## src/rtl/compare_pkg.sv

```systemverilog
// Shared types for the serial magnitude comparator: controller state encoding
// and the one-hot {gt,eq,lt} result vector.
package compare_pkg;

   typedef enum logic [1:0] {
      IDLE = 2'd0,
      SCAN = 2'd1,
      DONE = 2'd2
   } cmp_state_t;

   localparam logic [2:0] CMP_GT   = 3'b100;
   localparam logic [2:0] CMP_EQ   = 3'b010;
   localparam logic [2:0] CMP_LT   = 3'b001;
   localparam logic [2:0] CMP_NONE = 3'b000;

endpackage

```

## src/rtl/cmp_bit_slice.sv

```systemverilog
// One-bit magnitude compare slice; the controller walks it MSB first.
module cmp_bit_slice (
   input  logic a,
   input  logic b,
   output logic gt,
   output logic eq,
   output logic lt
);

   always_comb begin
      if (a && !b) begin
         gt = 1'b1;
         eq = 1'b0;
         lt = 1'b0;
      end else if (!a && b) begin
         gt = 1'b0;
         eq = 1'b0;
         lt = 1'b1;
      end else begin
         gt = 1'b0;
         eq = 1'b1;
         lt = 1'b0;
      end
   end

endmodule

```

## src/rtl/serial_compare_ctrl.sv

```systemverilog
// Bit-serial unsigned comparator: scans WIDTH bits MSB first through one
// cmp_bit_slice and returns a registered one-hot gt/eq/lt with the scan length.
//
// state | meaning
// IDLE  | waiting for operands, start_ready high
// SCAN  | one slice evaluation per cycle, index counting down to 0
// DONE  | result held, res_valid high until res_ready
module serial_compare_ctrl
   import compare_pkg::*;
#(
   parameter int WIDTH      = 8,
   parameter int EARLY_EXIT = 1
) (
   input  logic                       clk,
   input  logic                       reset_n,
   input  logic                       start_valid,
   output logic                       start_ready,
   input  logic [WIDTH-1:0]           a_in,
   input  logic [WIDTH-1:0]           b_in,
   output logic                       res_valid,
   input  logic                       res_ready,
   output logic                       gt,
   output logic                       eq,
   output logic                       lt,
   output logic                       busy,
   output logic [$clog2(WIDTH+1)-1:0] cycles
);

   localparam int CNT_W = $clog2(WIDTH + 1);
   localparam int IDX_W = (WIDTH > 1) ? $clog2(WIDTH) : 1;

   cmp_state_t       state_q;
   cmp_state_t       state_nxt;
   logic [WIDTH-1:0] a_q;
   logic [WIDTH-1:0] b_q;
   logic [IDX_W-1:0] idx_q;
   logic [CNT_W-1:0] cycles_q;
   logic [2:0]       res_q;
   logic             decided_q;

   logic             s_gt;
   logic             s_eq;
   logic             s_lt;
   logic             accept;
   logic             diff;
   logic             last;

   // Operands shift left each SCAN cycle, so the slice always sees the MSB.
   cmp_bit_slice u_slice (
      .a  (a_q[WIDTH-1]),
      .b  (b_q[WIDTH-1]),
      .gt (s_gt),
      .eq (s_eq),
      .lt (s_lt)
   );

   always_ff @(posedge clk or negedge reset_n) begin
      if (!reset_n) begin
         state_q <= IDLE;
      end else begin
         state_q <= state_nxt;
      end
   end

   always_comb begin
      state_nxt = state_q;
      accept    = 1'b0;
      diff      = !s_eq;
      last      = (idx_q == '0);
      case (state_q)
         IDLE: begin
            if (start_valid) begin
               accept    = 1'b1;
               state_nxt = SCAN;
            end
         end
         SCAN: begin
            if (last || ((EARLY_EXIT != 0) && diff)) begin
               state_nxt = DONE;
            end
         end
         DONE: begin
            if (res_ready) begin
               state_nxt = IDLE;
            end
         end
         default: state_nxt = IDLE;
      endcase
   end

   always_ff @(posedge clk or negedge reset_n) begin
      if (!reset_n) begin
         a_q       <= '0;
         b_q       <= '0;
         idx_q     <= '0;
         cycles_q  <= '0;
         res_q     <= CMP_NONE;
         decided_q <= 1'b0;
      end else if (accept) begin
         a_q       <= a_in;
         b_q       <= b_in;
         idx_q     <= IDX_W'(WIDTH - 1);
         cycles_q  <= '0;
         res_q     <= CMP_NONE;
         decided_q <= 1'b0;
      end else if (state_q == SCAN) begin
         a_q      <= a_q << 1;
         b_q      <= b_q << 1;
         cycles_q <= cycles_q + CNT_W'(1);
         if (!last) begin
            idx_q <= idx_q - IDX_W'(1);
         end
         // First difference wins; later bits in a full scan never overwrite it.
         if (!decided_q && diff) begin
            res_q     <= {s_gt, 1'b0, s_lt};
            decided_q <= 1'b1;
         end else if (!decided_q && last) begin
            res_q <= CMP_EQ;
         end
      end
   end

   assign start_ready = (state_q == IDLE);
   assign busy        = (state_q != IDLE);
   assign res_valid   = (state_q == DONE);
   assign gt          = res_q[2];
   assign eq          = res_q[1];
   assign lt          = res_q[0];
   assign cycles      = cycles_q;

endmodule
```

## config.mk

```make
export PLATFORM = ihp-sg13g2
export DESIGN_NAME = serial_compare_ctrl
export DESIGN_NICKNAME = d
export VERILOG_FILES = /design/src/rtl/compare_pkg.sv /design/src/rtl/cmp_bit_slice.sv /design/src/rtl/serial_compare_ctrl.sv
export SDC_FILE = /design/constraint.sdc
export NUM_CORES = 1
export LEC_CHECK = 0
export ABC_AREA = 1
export BUFFER_PORTS_ARGS = -buffer_cell sg13g2_buf_2
export CORE_MARGIN = 25
export CORE_UTILIZATION = 45
export DETAILED_ROUTE_END_ITERATION = 12
export PLACE_DENSITY = 0.79
export SLEW_MARGIN = 20
export SYNTH_ARGS = -nofsm -noshare
export SYNTH_HDL_FRONTEND = slang
export SYNTH_SLANG_ARGS = --single-unit
```

## constraint.sdc

```tcl
create_clock -name clk -period 1 [get_ports clk]
set_clock_uncertainty 0.1 [all_clocks]
set_input_delay 0.1 -clock clk [delete_from_list [all_inputs] [get_ports clk]]
set_output_delay 0.1 -clock clk [all_outputs]
set_load 0.05 [all_outputs]
```

## ihp-sg13g2_excerpts/config.mk

```make
# Excerpt of ihp-sg13g2/config.mk
# The design's config.mk overrides what is set with ?=.
export DONT_USE_CELLS += \
sg13g2_lgcp_1 \
sg13g2_sighold \
sg13g2_slgcp_1 \
sg13g2_dfrbp_2
export IO_PLACER_V ?= Metal2
export IO_PLACER_H ?= Metal3
export MIN_ROUTING_LAYER    ?= Metal2
export MAX_ROUTING_LAYER    ?= Metal5
```

## ihp-sg13g2_excerpts/tech.lef

```lef
# Excerpt of ihp-sg13g2/lef/sg13g2_tech.lef
LAYER Metal1
  TYPE ROUTING ;
  DIRECTION HORIZONTAL ;
  PITCH 0.42 ;
  WIDTH 0.16 ;
END Metal1
LAYER Metal2
  TYPE ROUTING ;
  DIRECTION VERTICAL ;
  PITCH 0.48 ;
  WIDTH 0.20 ;
END Metal2
LAYER Metal3
  TYPE ROUTING ;
  DIRECTION HORIZONTAL ;
  PITCH 0.42 ;
  WIDTH 0.20 ;
END Metal3
LAYER Metal4
  TYPE ROUTING ;
  DIRECTION VERTICAL ;
  PITCH 0.48 ;
  WIDTH 0.20 ;
END Metal4
LAYER Metal5
  TYPE ROUTING ;
  DIRECTION HORIZONTAL ;
  PITCH 0.42 ;
  WIDTH 0.20 ;
END Metal5
# Excerpt of ihp-sg13g2/lef/sg13g2_stdcell.lef
SITE CoreSite
  CLASS CORE ;
  SIZE 0.48 BY 3.78 ;
END CoreSite
```

## ihp-sg13g2_excerpts/setRC.tcl

```tcl
# Excerpt of ihp-sg13g2/setRC.tcl
# Resistance in kohm and capacitance in pF, per um of wire. Final timing uses extracted values instead.
set_layer_rc -layer Metal2 -resistance 2.53519E-03 -capacitance 1.69121E-04
set_layer_rc -layer Metal3 -resistance 1.54329E-03 -capacitance 1.82832E-04
set_layer_rc -layer Metal4 -resistance 6.31424E-04 -capacitance 1.66454E-04
set_layer_rc -layer Metal5 -resistance 6.84051E-04 -capacitance 8.57431E-05
set_wire_rc -signal -resistance 2.07259E-03 -capacitance 1.73072E-04
set_wire_rc -clock -resistance 2.48603E-03 -capacitance 1.44812E-04
```

## ihp-sg13g2_excerpts/cells.lib

```liberty
/* An excerpt, not the whole library; the values are those that the flow read. Cells: for some kinds
   of gate, the type with the most instances after synthesis of run 1. Some cells of the worst setup
   path after layout of run 1 are included. Some of that path's arcs have their delay table, with
   only the index points near the path's slews and loads. Further tables are examples, with their
   first few index points only. Everything else is left out. */
/* ihp-sg13g2/lib/sg13g2_stdcell_typ_1p20V_25C.lib */
library (sg13g2_stdcell_typ_1p20V_25C) {
  delay_model : table_lookup;
  capacitive_load_unit (1,pf);
  leakage_power_unit : "1pW";
  time_unit : "1ns";
  voltage_unit : "1V";
  nom_temperature : 25;
  nom_voltage : 1.2;
  operating_conditions (sg13g2_stdcell_typ_1p20V_25C) {
    process : 1;
    temperature : 25;
    voltage : 1.2;
  }
  lu_table_template (TIMING_DELAY_7x7ds1) {
    variable_1 : input_net_transition;
    variable_2 : total_output_net_capacitance;
  }
  power_lut_template (passive_POWER_7x1ds1) {
    variable_1 : input_transition_time;
  }
  cell (sg13g2_buf_1) {
    area : 7.2576;
    pin (X) {
      direction : "output";
      function : "A";
      max_capacitance : 0.3;
      timing () {
        related_pin : "A";
        timing_sense : positive_unate;
        timing_type : combinational;
        cell_rise (TIMING_DELAY_7x7ds1) {
          index_1 ("0.0186, 0.0966, 0.174");
          index_2 ("0.001, 0.0234");
          values ( \
            "0.0497009, 0.115315", \
            "0.0829743, 0.149228", \
            "0.103788, 0.170779" \
          );
        }
      }
    }
    pin (A) {
      direction : "input";
      capacitance : 0.00226339;
      rise_capacitance : 0.00229273;
      fall_capacitance : 0.00223405;
    }
  }
  cell (sg13g2_dfrbpq_1) {
    area : 48.9888;
    cell_leakage_power : 510.516;
    pin (Q) {
      direction : "output";
      function : "IQ";
      max_capacitance : 0.3;
    }
    pin (CLK) {
      direction : "input";
      capacitance : 0.00276968;
      rise_capacitance : 0.00296935;
      fall_capacitance : 0.00253673;
      internal_power () {
        rise_power (passive_POWER_7x1ds1) {
          index_1 ("0.0186, 0.0966");
          values ( \
            "0.0110468, 0.0106605" \
          );
        }
      }
    }
    pin (D) {
      direction : "input";
      capacitance : 0.00141962;
      rise_capacitance : 0.00140953;
      fall_capacitance : 0.00142972;
    }
    pin (RESET_B) {
      direction : "input";
      capacitance : 0.00508666;
      rise_capacitance : 0.00509659;
      fall_capacitance : 0.00507838;
    }
    ff (IQ,IQN) {
      clear : "RESET_B'";
      clocked_on : "CLK";
      next_state : "D";
    }
  }
  cell (sg13g2_dfrbpq_2) {
    area : 50.8032;
    pin (Q) {
      direction : "output";
      function : "IQ";
      max_capacitance : 0.6;
      timing () {
        related_pin : "CLK";
        timing_sense : non_unate;
        timing_type : rising_edge;
        cell_fall (TIMING_DELAY_7x7ds1) {
          index_1 ("0.0186, 0.0966, 0.174");
          index_2 ("0.001, 0.0468");
          values ( \
            "0.166796, 0.229169", \
            "0.204373, 0.266674", \
            "0.229688, 0.291984" \
          );
        }
      }
    }
    pin (CLK) {
      direction : "input";
      capacitance : 0.00277906;
      rise_capacitance : 0.00297907;
      fall_capacitance : 0.00254571;
    }
    pin (D) {
      direction : "input";
      capacitance : 0.00142328;
      rise_capacitance : 0.00141333;
      fall_capacitance : 0.00143324;
    }
    pin (RESET_B) {
      direction : "input";
      capacitance : 0.00513072;
      rise_capacitance : 0.00514108;
      fall_capacitance : 0.00512209;
    }
    ff (IQ,IQN) {
      clear : "RESET_B'";
      clocked_on : "CLK";
      next_state : "D";
    }
  }
  cell (sg13g2_inv_1) {
    area : 5.4432;
    cell_leakage_power : 63.0032;
    pin (Y) {
      direction : "output";
      function : "!(A)";
      max_capacitance : 0.3;
    }
    pin (A) {
      direction : "input";
      capacitance : 0.00286745;
      rise_capacitance : 0.0029192;
      fall_capacitance : 0.00281571;
    }
  }
  cell (sg13g2_nand2_1) {
    area : 7.2576;
    pin (Y) {
      direction : "output";
      function : "!(A*B)";
      max_capacitance : 0.3;
      timing () {
        related_pin : "A";
        timing_sense : negative_unate;
        timing_type : combinational;
        cell_rise (TIMING_DELAY_7x7ds1) {
          index_1 ("0.0186, 0.0966");
          index_2 ("0.001, 0.0234, 0.039");
          values ( \
            "0.022718, 0.0868603, 0.130096", \
            "0.0437056, 0.129513, 0.174291" \
          );
        }
      }
    }
    pin (A) {
      direction : "input";
      capacitance : 0.00288593;
      rise_capacitance : 0.00292764;
      fall_capacitance : 0.00284422;
    }
    pin (B) {
      direction : "input";
      capacitance : 0.00297812;
      rise_capacitance : 0.00309603;
      fall_capacitance : 0.0028602;
    }
  }
  cell (sg13g2_nor2_2) {
    area : 10.8864;
    pin (Y) {
      direction : "output";
      function : "!(A+B)";
      max_capacitance : 0.3;
      timing () {
        related_pin : "A";
        timing_sense : negative_unate;
        timing_type : combinational;
        cell_rise (TIMING_DELAY_7x7ds1) {
          index_1 ("0.0186, 0.0966, 0.174");
          index_2 ("0.001, 0.0234, 0.039");
          values ( \
            "0.0393946, 0.106203, 0.15156", \
            "0.0627281, 0.136898, 0.183051", \
            "0.0745904, 0.16073, 0.209575" \
          );
        }
      }
    }
    pin (A) {
      direction : "input";
      capacitance : 0.00580332;
      rise_capacitance : 0.0057576;
      fall_capacitance : 0.00584904;
    }
    pin (B) {
      direction : "input";
      capacitance : 0.00560432;
      rise_capacitance : 0.00575112;
      fall_capacitance : 0.00545751;
    }
  }
  cell (sg13g2_o21ai_1) {
    area : 9.072;
    cell_leakage_power : 126.64;
    pin (Y) {
      direction : "output";
      function : "!((A1+A2)*B1)";
      max_capacitance : 0.3;
    }
    pin (A1) {
      direction : "input";
      capacitance : 0.00337155;
      rise_capacitance : 0.00346418;
      fall_capacitance : 0.00327892;
    }
    pin (A2) {
      direction : "input";
      capacitance : 0.0033406;
      rise_capacitance : 0.00352754;
      fall_capacitance : 0.00315366;
    }
    pin (B1) {
      direction : "input";
      capacitance : 0.00320963;
      rise_capacitance : 0.00329962;
      fall_capacitance : 0.00311964;
    }
  }
}
```

======== Word level (Yosys, flattened, before mapping) ========
Index checks and enable logic that the tools add are counted.
cells by class
  add/sub/neg operators ................... 2
  $mul .................................... 0
  divide/modulo/power cells ............... 0
  $lt $le $gt $ge ......................... 0
  equality and inequality tests ........... 6
  shift-type cells ........................ 0
  multiplexer cells ....................... 27
  bitwise operators ....................... 0
  reductions and logical operators ........ 19
operator list
  cell                                              count
  two-way mux 8 bit                                 4
  two-way mux 3 bit                                 7
  two-way mux 1 bit                                 10
  two-way mux 4 bit                                 2
  two-way mux 2 bit                                 3
  != test 2 bit, second input constant              3
  case mux 2 bit (3 select lines)                   1
  AND reduction 2 bit                               3
  nonzero test 2 bit                                3
  adder 4 x 1 -> 4 bit, second input constant       1
  logical AND 1 bit                                 4
  logical NOT 1 bit                                 4
  logical NOT 3 bit                                 1
  AND reduction 3 bit                               1
  nonzero test 3 bit                                1
  subtractor 3 x 1 -> 3 bit, second input constant  1
  == test 2 x 1 -> 1 bit, second input constant     1
  == test 2 bit, second input constant              1
  logical NOT 2 bit                                 1
  != test 2 x 1 -> 1 bit, second input constant     1
  logical OR 1 bit                                  1
storage, ports and cells
  register bits after elaboration ......... 29
  bits in latches ......................... 0
  RAM bits ................................ 0
  memory bits (read-only) ................. 0
  input bits .............................. 20
  output and inout port bits .............. 10
  logic and storage cells ................. 61
  memories ................................ 0

======== Logic depth before layout (Yosys ltp) ========
Gate-level depths: netlist of run 1.
  word-level depth ........................ 9
  depth in mapped cells ................... 7

======== Cells and area by module ========
A second synthesis of run 1 with hierarchy kept.
second synthesis, totals
  cells, all modules ...................... 145
  area total of the unflattened synthesis .. 2,450.7 um^2
modules (own cells, without submodules)
  module               times used  cells each  area an instance (um^2)  seq. area each (um^2)
  serial_compare_ctrl  1           142         2,418.1                  1,420.7
  cmp_bit_slice        1           3           32.7                     0.0

======== Worst setup path after synthesis of run 1 ========
OpenSTA, ideal clock, no wires.
  kind .................................... register to register
  start point ............................. register state_q[0]
  end point ............................... register res_q[0]
  setup time .............................. 0.118 ns
  arrival ................................. 0.888 ns
  data required time ...................... 0.782 ns
  setup slack ............................. -0.106 ns
  stages on the path, launching flop included .. 8
  path buffers ............................ 2
  cells stage by stage .................... dfrbpq_1 > nor2_2 > nand2_2 > buf_8 > nand2_2 > buf_8 > nand3_1 > nand2_1
between the ends
  cells in the longest elaborated chain, start to end .. 4
  elaborated cells on any way between the ends .. 7
  classes of those cells .................. eq/ne: 1; mux: 2; reduce/logical: 4
ends and longest elaborated chain
  element                                                                    RTL line                    text
  start, declared                                                            serial_compare_ctrl.sv:32   cmp_state_t state_q;
  start signal, assigned                                                     serial_compare_ctrl.sv:61   state_q <= state_nxt;
  logical NOT 2 bit *                                                        n/a
  via start_ready                                                            serial_compare_ctrl.sv:17   output logic start_ready,
  two-way mux 1 bit *                                                        serial_compare_ctrl.sv:70   case (state_q)
  nonzero test 3 bit (no line) / nonzero test 2 bit (equally long branches)  n/a
  AND reduction 2 bit (no line)                                              n/a
  end signal, assigned                                                       serial_compare_ctrl.sv:115  res_q <= {s_gt, 1'b0, s_lt};
  end, declared                                                              serial_compare_ctrl.sv:38   logic [2:0] res_q;
Mark *: on every way through the listed nets, which the timed path passes. The rest lies on a longest branch.
A chain may end at the register's enable or synchronous reset.

======== Worst setup path in the final report of run 1 ========
  start point ............................. register state_q[0]
  end point ............................... register res_q[0]
between the ends
  cells in the longest elaborated chain, start to end .. 4
  elaborated cells on any way between the ends .. 7
  classes of those cells .................. eq/ne: 1; mux: 2; reduce/logical: 4
ends and longest elaborated chain
  element                                                                    RTL line
  logical NOT 2 bit                                                          serial_compare_ctrl.sv:70
  two-way mux 1 bit                                                          serial_compare_ctrl.sv:70
  nonzero test 3 bit (no line) / nonzero test 2 bit (equally long branches)  n/a
  AND reduction 2 bit (no line)                                              n/a
Several ways; a longest one is shown, not always the timed one.

======== The excerpt's cells in the synthesized netlist of run 1 ========
instances and area
  library cell                   count  total area (um^2)
  dfrbpq_1                       29     1,420.7
  inv_1                          22     119.8
  o21ai_1                        21     190.5
  nand2_1                        17     123.4
  nor2_2                         1      10.9
  types not in the excerpt (13)  52     534.7
  all cells                      142    2,399.9

======== Cell delays on the worst setup path of the routed design of run 1 ========
Loads are pin plus wire capacitance. Wire resistance can move a delay away from a plain table lookup.
launch
  kind .................................... register to register
  clock arrival at the launching flip-flop .. 0.2092 ns
arcs
  library cell  timing arc  edge in and out  input wire delay (ns)  input transition (ns)  fanout  load (pF)  cell delay (ns)  arrival at the output (ns)
  dfrbpq_2      CLK -> Q    rise -> fall     0.0000                 0.0348                 3       0.0161     0.1950           0.4042
  nor2_2        A -> Y      fall -> rise     0.0001                 0.0375                 3       0.0132     0.0824           0.4866
  nand2_2       A -> Y      rise -> fall     0.0001                 0.0718                 6       0.0277     0.1085           0.5952
  nand2_2       B -> Y      fall -> rise     0.0006                 0.0985                 7       0.0407     0.1226           0.7184
  buf_1         A -> X      rise -> rise     0.0004                 0.1126                 2       0.0079     0.1077           0.8265
  nand3_1       B -> Y      rise -> fall     0.0000                 0.0435                 1       0.0044     0.0823           0.9088
  nand2_1       A -> Y      fall -> rise     0.0000                 0.0679                 1       0.0029     0.0426           0.9514
end of the path
  arrival ................................. 0.9515 ns
  data required time ...................... 0.9932 ns
  setup slack ............................. 0.0417 ns

==> impl_results.rst, run 1 <==
.. list-table::
   :header-rows: 1

   * - Metric
     - Value
   * - Crit path max-delay cell type
     - sg13g2_dfrbpq_2
   * - Sequential cell area
     - 0.00142 mm^2
   * - Critical Path Source Type
     - flip-flop
   * - Worst hold path depth
     - 3
   * - Area of the mapped netlist
     - 0.00240 mm^2
   * - Clock-pin slew of the registers on the worst-case setup and hold paths
     - 0.04 ns
   * - # Taps
     - 0
   * - Leftover overflow at the end of global routing
     - 0
   * - Critical Path Most Common Cell
     - sg13g2_nand2_2
   * - Proportion of layout cells with a drive suffix above 1
     - 0.280
   * - Commonest cells after routing, fill and taps aside
     - sg13g2_buf_2 (31), sg13g2_dfrbpq_1 (27), sg13g2_inv_1 (22)
   * - Starting density of the core
     - 0.487
   * - Post-layout min period
     - 0.958 ns
   * - Yosys synthesis warning count
     - 1
   * - Depth of the critical timing path with buffers and inverters included
     - 6
   * - Final Cycle Share
     - 0.958
   * - Total wire length after detailed routing
     - 5.23 mm
   * - Chain of cells forming the critical path
     - nor2_2 > nand2_2 > nand2_2 > buf_1 > nand3_1 > nand2_1
   * - Clock sink total
     - 29
   * - Iteration-0 DRC count of the detailed router
     - 110
   * - All-layer global routing usage
     - 0.0471
   * - Number of design rule violations left after detail routing
     - 0
   * - Sequential fraction of the synthesis area
     - 0.592
   * - Transition at the pin with the smallest max-transition slack
     - 0.223 ns
   * - Syn Area/Cell
     - 16.9 um^2
   * - Synth-to-layout area growth
     - 34.7%
   * - Gate count of the mapped netlist
     - 142
   * - Critical path type
     - reg -> reg
   * - CP Data Required Time
     - 0.99 ns
   * - Antenna violations before repair
     - 0
   * - Final Wtd Congestion
     - 0.512
   * - Core ar.
     - 0.00493 mm^2
   * - Count of buffers inserted at the top-level ports
     - 29
   * - Number of max-fanout violations in the final report
     - 0
   * - Total placed instance area
     - 0.00274 mm^2
   * - Static leakage power
     - 0.133 uW
   * - Area of the multi-input gates
     - 771 um^2
   * - Overall die area
     - 0.0151 mm^2
   * - Die X
     - 123 um
   * - Relative contribution of combinational cells to total power
     - 0.334
   * - CTS HTree Levels
     - 3
   * - Most frequent standard cell in the layout excluding fill and tap cells
     - sg13g2_buf_2
   * - Number of global-route vias before repair
     - 1223
   * - Data arrival time at the worst-slack endpoint
     - 0.95 ns
   * - Inserted Diodes
     - 0
   * - Cell area after layout
     - 0.00323 mm^2
   * - Max Slew Vio Count
     - 0
   * - Unique masters post-synth
     - 18
   * - Capturing element type of the critical path
     - flip-flop
   * - Maximum resistive drop on vdd
     - 0.0204 V
   * - Sequential fraction of design power
     - 0.533
   * - Setup ws final
     - 0.0417 ns
   * - Total power divided by cell area
     - 1430 mW/mm^2
   * - Number of top-level pins
     - 30
   * - Stage delay of the slowest cell on the critical path
     - 0.20 ns
   * - Post-synthesis register bit count
     - 29
   * - Post-DR wirelength/cell
     - 24.4 um
   * - Clock root buffer master
     - sg13g2_buf_4
   * - Critical path buffers and inverters
     - 1
   * - CTS tree
     - built
   * - First-pass GRT wire length
     - 7.94 mm
   * - Count of nets left with antenna violations after detail routing
     - 0
   * - Clock buffer depth
     - 2
   * - Source-to-sink clock delay at the later pin of the worst-skew pair
     - 0.21 ns
   * - Net count of the mapped netlist
     - 162
   * - Post-layout net count
     - 233
   * - Worst rel slew slack
     - 0.911
   * - Clock network fraction of design power
     - 0.133
   * - Result of the run
     - completed
   * - Die span in y
     - 123 um
   * - Number of fillers in the final layout
     - 237
   * - Number of cell rows
     - 18
   * - Timing-limited maximum frequency
     - 1.04 GHz
   * - Largest fanout on the critical path
     - 7
   * - Worst R2R Path Depth
     - 6
   * - Via count
     - 1240
   * - Detailed-placement wirelength estimate
     - 3.62 mm
   * - Reported max-cap violation count
     - 0
   * - Clock buffer count from CTS
     - 9
   * - First-pass iteration count of the detailed router
     - 4
   * - Via/cell ratio
     - 5.79
   * - Net switching component of the power
     - 1420 uW
   * - Class of the most critical hold timing path
     - in -> reg
   * - Unrepaired setup endpoints after global routing
     - yes
   * - Final-report hold violation count
     - 0
   * - Internal power of the cells
     - 3190 uW
   * - Pre-CTS WS
     - 0.0210 ns
   * - Maximum number of pins on one net before global-route repair
     - 9
   * - Share of total power consumed by net switching
     - 0.309
   * - Setup violators final
     - 0
   * - Delay-heaviest family, CP
     - simple AND/OR/NAND/NOR gates
[worst paths after layout]
| kind | slack (ns) | end | startpoint |
|---|---|---|---|
| setup / recovery | 0.04 | res_q[0] | state_q[0] |
| hold / removal | 0.02 | b_q[4] | b_in[4] |
| setup reg to reg | 0.04 | res_q[0] | state_q[0] |
| hold reg to reg | 0.20 | res_q[1] | res_q[1] |
| max in group asynchronous | 0.13 | a_q[4] | reset_n |
| min in group asynchronous | 0.38 | idx_q[2] | reset_n |
[flip-flops by register name, indices dropped and copies added (netlist names)]
signal / count
decided_q: 1
res_q: 3
b_q: 8
state_q: 2
a_q: 8
cycles: 4
idx_q: 3
[what timing repair did]
action                                  4_1_cts  5_1_grt
setup buffers                                 0        7
endpoints found under the setup margin        0       24
hold buffers                                 15        2
endpoints found under the hold margin        15        4
gates resized for setup                       0        8
[through the flow]
step / power, uW / hold WS, ns / TNS [ns] / instances / utilization
finish: 4610 / 0.0223 / 0 / 214 / 0.656
global route: 4860 / 0.0113 / -0.0772 / 214 / 0.656
CTS: 4510 / 0.00614 / 0 / 205 / 0.635
detailed placement: 3860 / 0.172 / 0 / 178 / 0.555
global placement: 3780 / 0.165 / 0 / 178 / 0.555
floorplan: 3430 / 0.0970 / -0.903 / 142 / -
[metal layers]
layer   GRT usage  routed length (um)
Metal5          0                   0
Metal3     0.0693                2120
Metal2      0.124                2850
Metal4    0.00178                 256
[cells in the mapped netlist]
library cell	number	area share
sg13g2_nor3_1	3	0.011
sg13g2_nand2_1	17	0.051
sg13g2_nor2_1	7	0.021
sg13g2_a22oi_1	15	0.068
sg13g2_and2_1	1	0.0038
sg13g2_nand3_1	6	0.023
sg13g2_inv_4	1	0.0045
sg13g2_nand2_2	3	0.014
sg13g2_inv_2	1	0.0030
sg13g2_buf_8	3	0.029
sg13g2_nor2_2	1	0.0045
sg13g2_buf_2	2	0.0076
sg13g2_o21ai_1	21	0.079
sg13g2_inv_1	22	0.050
sg13g2_a21oi_1	6	0.023
sg13g2_nand2b_1	3	0.011
sg13g2_or2_1	1	0.0038
sg13g2_dfrbpq_1	29	0.59
[worst min-delay path: stages]
cell and delay [ns]:
sg13g2_buf_2 0.05, sg13g2_a22oi_1 0.07, sg13g2_o21ai_1 0.05
[layout make-up]
| type | instances | area share |
|---|---|---|
| sequential | 29 | 0.441 |
| multi-input combinational | 84 | 0.238 |
| timing repair buffer | 65 | 0.231 |
| inverter | 24 | 0.0443 |
| clock buffer | 9 | 0.0404 |
| clock inverter | 3 | 0.00505 |
[kinds of logic after synthesis]
group                  count (synthesis)  share of synthesized area
buffers and inverters                 29                     0.0945
DFF                                   29                      0.592
and+or+nand+nor                       42                      0.144
AOI/OAI and AO/OA                     42                      0.170
[power groups by stage]
| stage | clock network [uW] | logic [uW] | registers, uW |
|---|---|---|---|
| finish | 613 | 1540 | 2460 |
| global route | 679 | 1690 | 2500 |
| CTS | 621 | 1450 | 2430 |
| detailed placement | 0 | 1420 | 2440 |
| global placement | 0 | 1350 | 2430 |
| floorplan | 0 | 922 | 2510 |
(Power assumes the default switching activity.)
==> run 2, diff against run 1 <==
Settings changed: REMOVE_ABC_BUFFERS set to 1.
==> run 2 against run 1 <==
Net effect:
- non-clock buffer count stayed put
- cell area down 2.0%
- global-route usage decreased by 0.34 points
- cell count unchanged
- critical path type is now reg -> out
- largest cell class unchanged
- setup slack improved by 0.021 ns
- count of clock-buffer cells in the layout unchanged
- via count is 3.2% lower
- sequential share of layout area rose by 0.79 points
- routed wire length fell by 9.1%
- worst hold slack worse by 0.016 ns
==> impl_results.rst, run 2 (synthesized netlist as in run 1, its figures left out) <==
.. list-table::
   :header-rows: 1

   * - Metric
     - Value
   * - Result of the run
     - completed
   * - Post-route core utilization
     - 0.642
   * - Worst R2R Path Depth
     - 7
   * - All-layer global routing usage
     - 0.0437
   * - Most frequent standard cell in the layout excluding fill and tap cells
     - sg13g2_buf_2
   * - Final-report hold violation count
     - 0
   * - Proportion of layout cells with a drive suffix above 1
     - 0.238
   * - Net switching component of the power
     - 1360 uW
   * - Total placed instance area
     - 0.00272 mm^2
   * - First-pass GRT wire length
     - 7.42 mm
   * - Timing-limited maximum frequency
     - 1.07 GHz
   * - Metal4 wire length
     - 101 um
   * - Synth-to-layout area growth
     - 32.0%
   * - Post-DR wirelength/cell
     - 22.2 um
   * - Data arrival time at the worst-slack endpoint
     - 0.74 ns
   * - Count of buffers inserted at the top-level ports
     - 29
   * - Die span in y
     - 123 um
   * - Source-to-sink clock delay at the later pin of the worst-skew pair
     - 0.21 ns
   * - Metal2 Routed Length
     - 2.55 mm
   * - Die X
     - 123 um
   * - Total power divided by cell area
     - 1420 mW/mm^2
   * - Antenna violations before repair
     - 0
   * - Post-layout min period
     - 0.937 ns
   * - Clock root buffer master
     - sg13g2_buf_4
   * - Post-layout net count
     - 233
   * - Worst hold path startpoint
     - a_in[7]
   * - Via/cell ratio
     - 5.61
   * - Total wire length after detailed routing
     - 4.75 mm
   * - Count of nets left with antenna violations after detail routing
     - 0
   * - Largest fanout on the critical path
     - 3
   * - Overall die area
     - 0.0151 mm^2
   * - Transition at the pin with the smallest max-transition slack
     - 0.229 ns
   * - Clock sink total
     - 29
   * - Accumulated negative setup slack
     - 0 ns
   * - Maximum number of pins on one net before global-route repair
     - 9
   * - Number of top-level pins
     - 30
   * - Number of cell rows
     - 18
   * - Final Cycle Share
     - 0.937
   * - Max Slew Vio Count
     - 0
   * - Number of global-route vias before repair
     - 1227
   * - Commonest cells after routing, fill and taps aside
     - sg13g2_buf_2 (31), sg13g2_dfrbpq_1 (29), sg13g2_inv_1 (25)
   * - CP Data Required Time
     - 0.80 ns
   * - Clock network fraction of design power
     - 0.136
   * - # Taps
     - 0
   * - Setup violators final
     - 0
   * - Number of design rule violations left after detail routing
     - 0
   * - Iteration-0 DRC count of the detailed router
     - 81
   * - Cell area after layout
     - 0.00317 mm^2
   * - Internal power of the cells
     - 3140 uW
   * - Starting density of the core
     - 0.487
   * - Clock buffer depth
     - 2
   * - Maximum resistive drop on vdd
     - 0.0173 V
   * - Via count
     - 1200
   * - Leftover overflow at the end of global routing
     - 0
   * - Endpoint of the worst hold path
     - a_q[7]
   * - R2r endpoint
     - res_q[2]
   * - Share of total power consumed by net switching
     - 0.302
   * - Capturing element type of the critical path
     - primary output
   * - Relative contribution of combinational cells to total power
     - 0.325
   * - Critical Path Source Type
     - flip-flop
   * - WL Metal3
     - 2.10 mm
   * - Reported max-cap violation count
     - 0
   * - Final Wtd Congestion
     - 0.513
   * - First-pass iteration count of the detailed router
     - 4
   * - Core ar.
     - 0.00493 mm^2
   * - Worst rel slew slack
     - 0.909
   * - Clock buffer count from CTS
     - 9
   * - Launch instance of the worst register-to-register path
     - state_q[0]
   * - Number of max-fanout violations in the final report
     - 0
   * - CTS tree
     - built
   * - Worst hold path depth
     - 3
   * - Sequential fraction of design power
     - 0.538
   * - Detailed-placement wirelength estimate
     - 3.52 mm
   * - Static leakage power
     - 0.131 uW
   * - CTS HTree Levels
     - 3
   * - Class of the most critical hold timing path
     - in -> reg
   * - Critical path type
     - reg -> out
   * - Internal reg-to-reg setup slack
     - 0.06 ns
   * - Clock-pin slew of the registers on the worst-case setup and hold paths
     - 0.04 ns
   * - Inserted Diodes
     - 0
run 2: changes by cell type in the layout (fill, tap and decap cells not counted), sizes merged:
cell	delta
dlygate4sd3	-2
buf	+2
run 2: power groups by stage:
stage / Clock (uW) / Combinational (uW) / Sequential (uW)
after floorplan: 0 / 761 / 2500
after global placement: 0 / 1300 / 2420
after detailed placement: 0 / 1350 / 2440
after CTS: 634 / 1400 / 2420
after global routing: 677 / 1630 / 2460
final: 613 / 1460 / 2420
run 2: worst max path at each step:
stage	slack, ns	to	from
2_1_floorplan	-0.21	res_q[0]	state_q[0]
3_3_place_gp	0.05	a_q[0]	state_q[0]
3_5_place_dp	0.004	b_q[3]	state_q[0]
4_1_cts	0.01	b_q[2]	state_q[1]
5_1_grt	-0.009	res_q[2]	a_q[7]
6_report	0.06	busy	state_q[0]
run 2: area by class of cell:
cell class                      count  area [um^2]
Fill cell                         253         1760
Clock inverter                      3         16.3
Sequential cell                    29         1420
Multi-Input combinational cell     84          757
Timing Repair Buffer               65          702
Clock buffer                        9          131
Inverter                           24          142
run 2: worst max-delay path, stage by stage, from the launching register on:
cell	delay [ns]
sg13g2_dfrbpq_1	0.20
sg13g2_nor2_2	0.07
sg13g2_buf_1	0.09
sg13g2_inv_1	0.03
sg13g2_buf_2	0.13
run 2: repair_timing:
item / 4_1_cts / 5_1_grt
pin swaps: 1 / 3
endpoints found under the setup margin: 2 / 20
endpoints found under the hold margin: 14 / 3
gates resized for setup: 0 / 3
hold buffers: 14 / 1
setup buffers: 2 / 5
run 2: layer usage:
layer	share of wire	GRT usage	vias up
Metal1	-	-	637
Metal3	0.44	0.0714	22
Metal4	0.021	0	0
Metal5	0	0	-
Metal2	0.54	0.107	541
run 2: through the flow:
| stage | hold slack (ns) | setup slack [ns] | instances | power [uW] |
|---|---|---|---|---|
| after floorplan | 0.0970 | -0.208 | 137 | 3270 |
| after global placement | 0.172 | 0.0539 | 180 | 3720 |
| after detailed placement | 0.177 | 0.00436 | 180 | 3790 |
| after CTS | 0.00107 | 0.0120 | 208 | 4460 |
| after global routing | 0.00128 | -0.00864 | 214 | 4770 |
| final | 0.00637 | 0.0628 | 214 | 4500 |
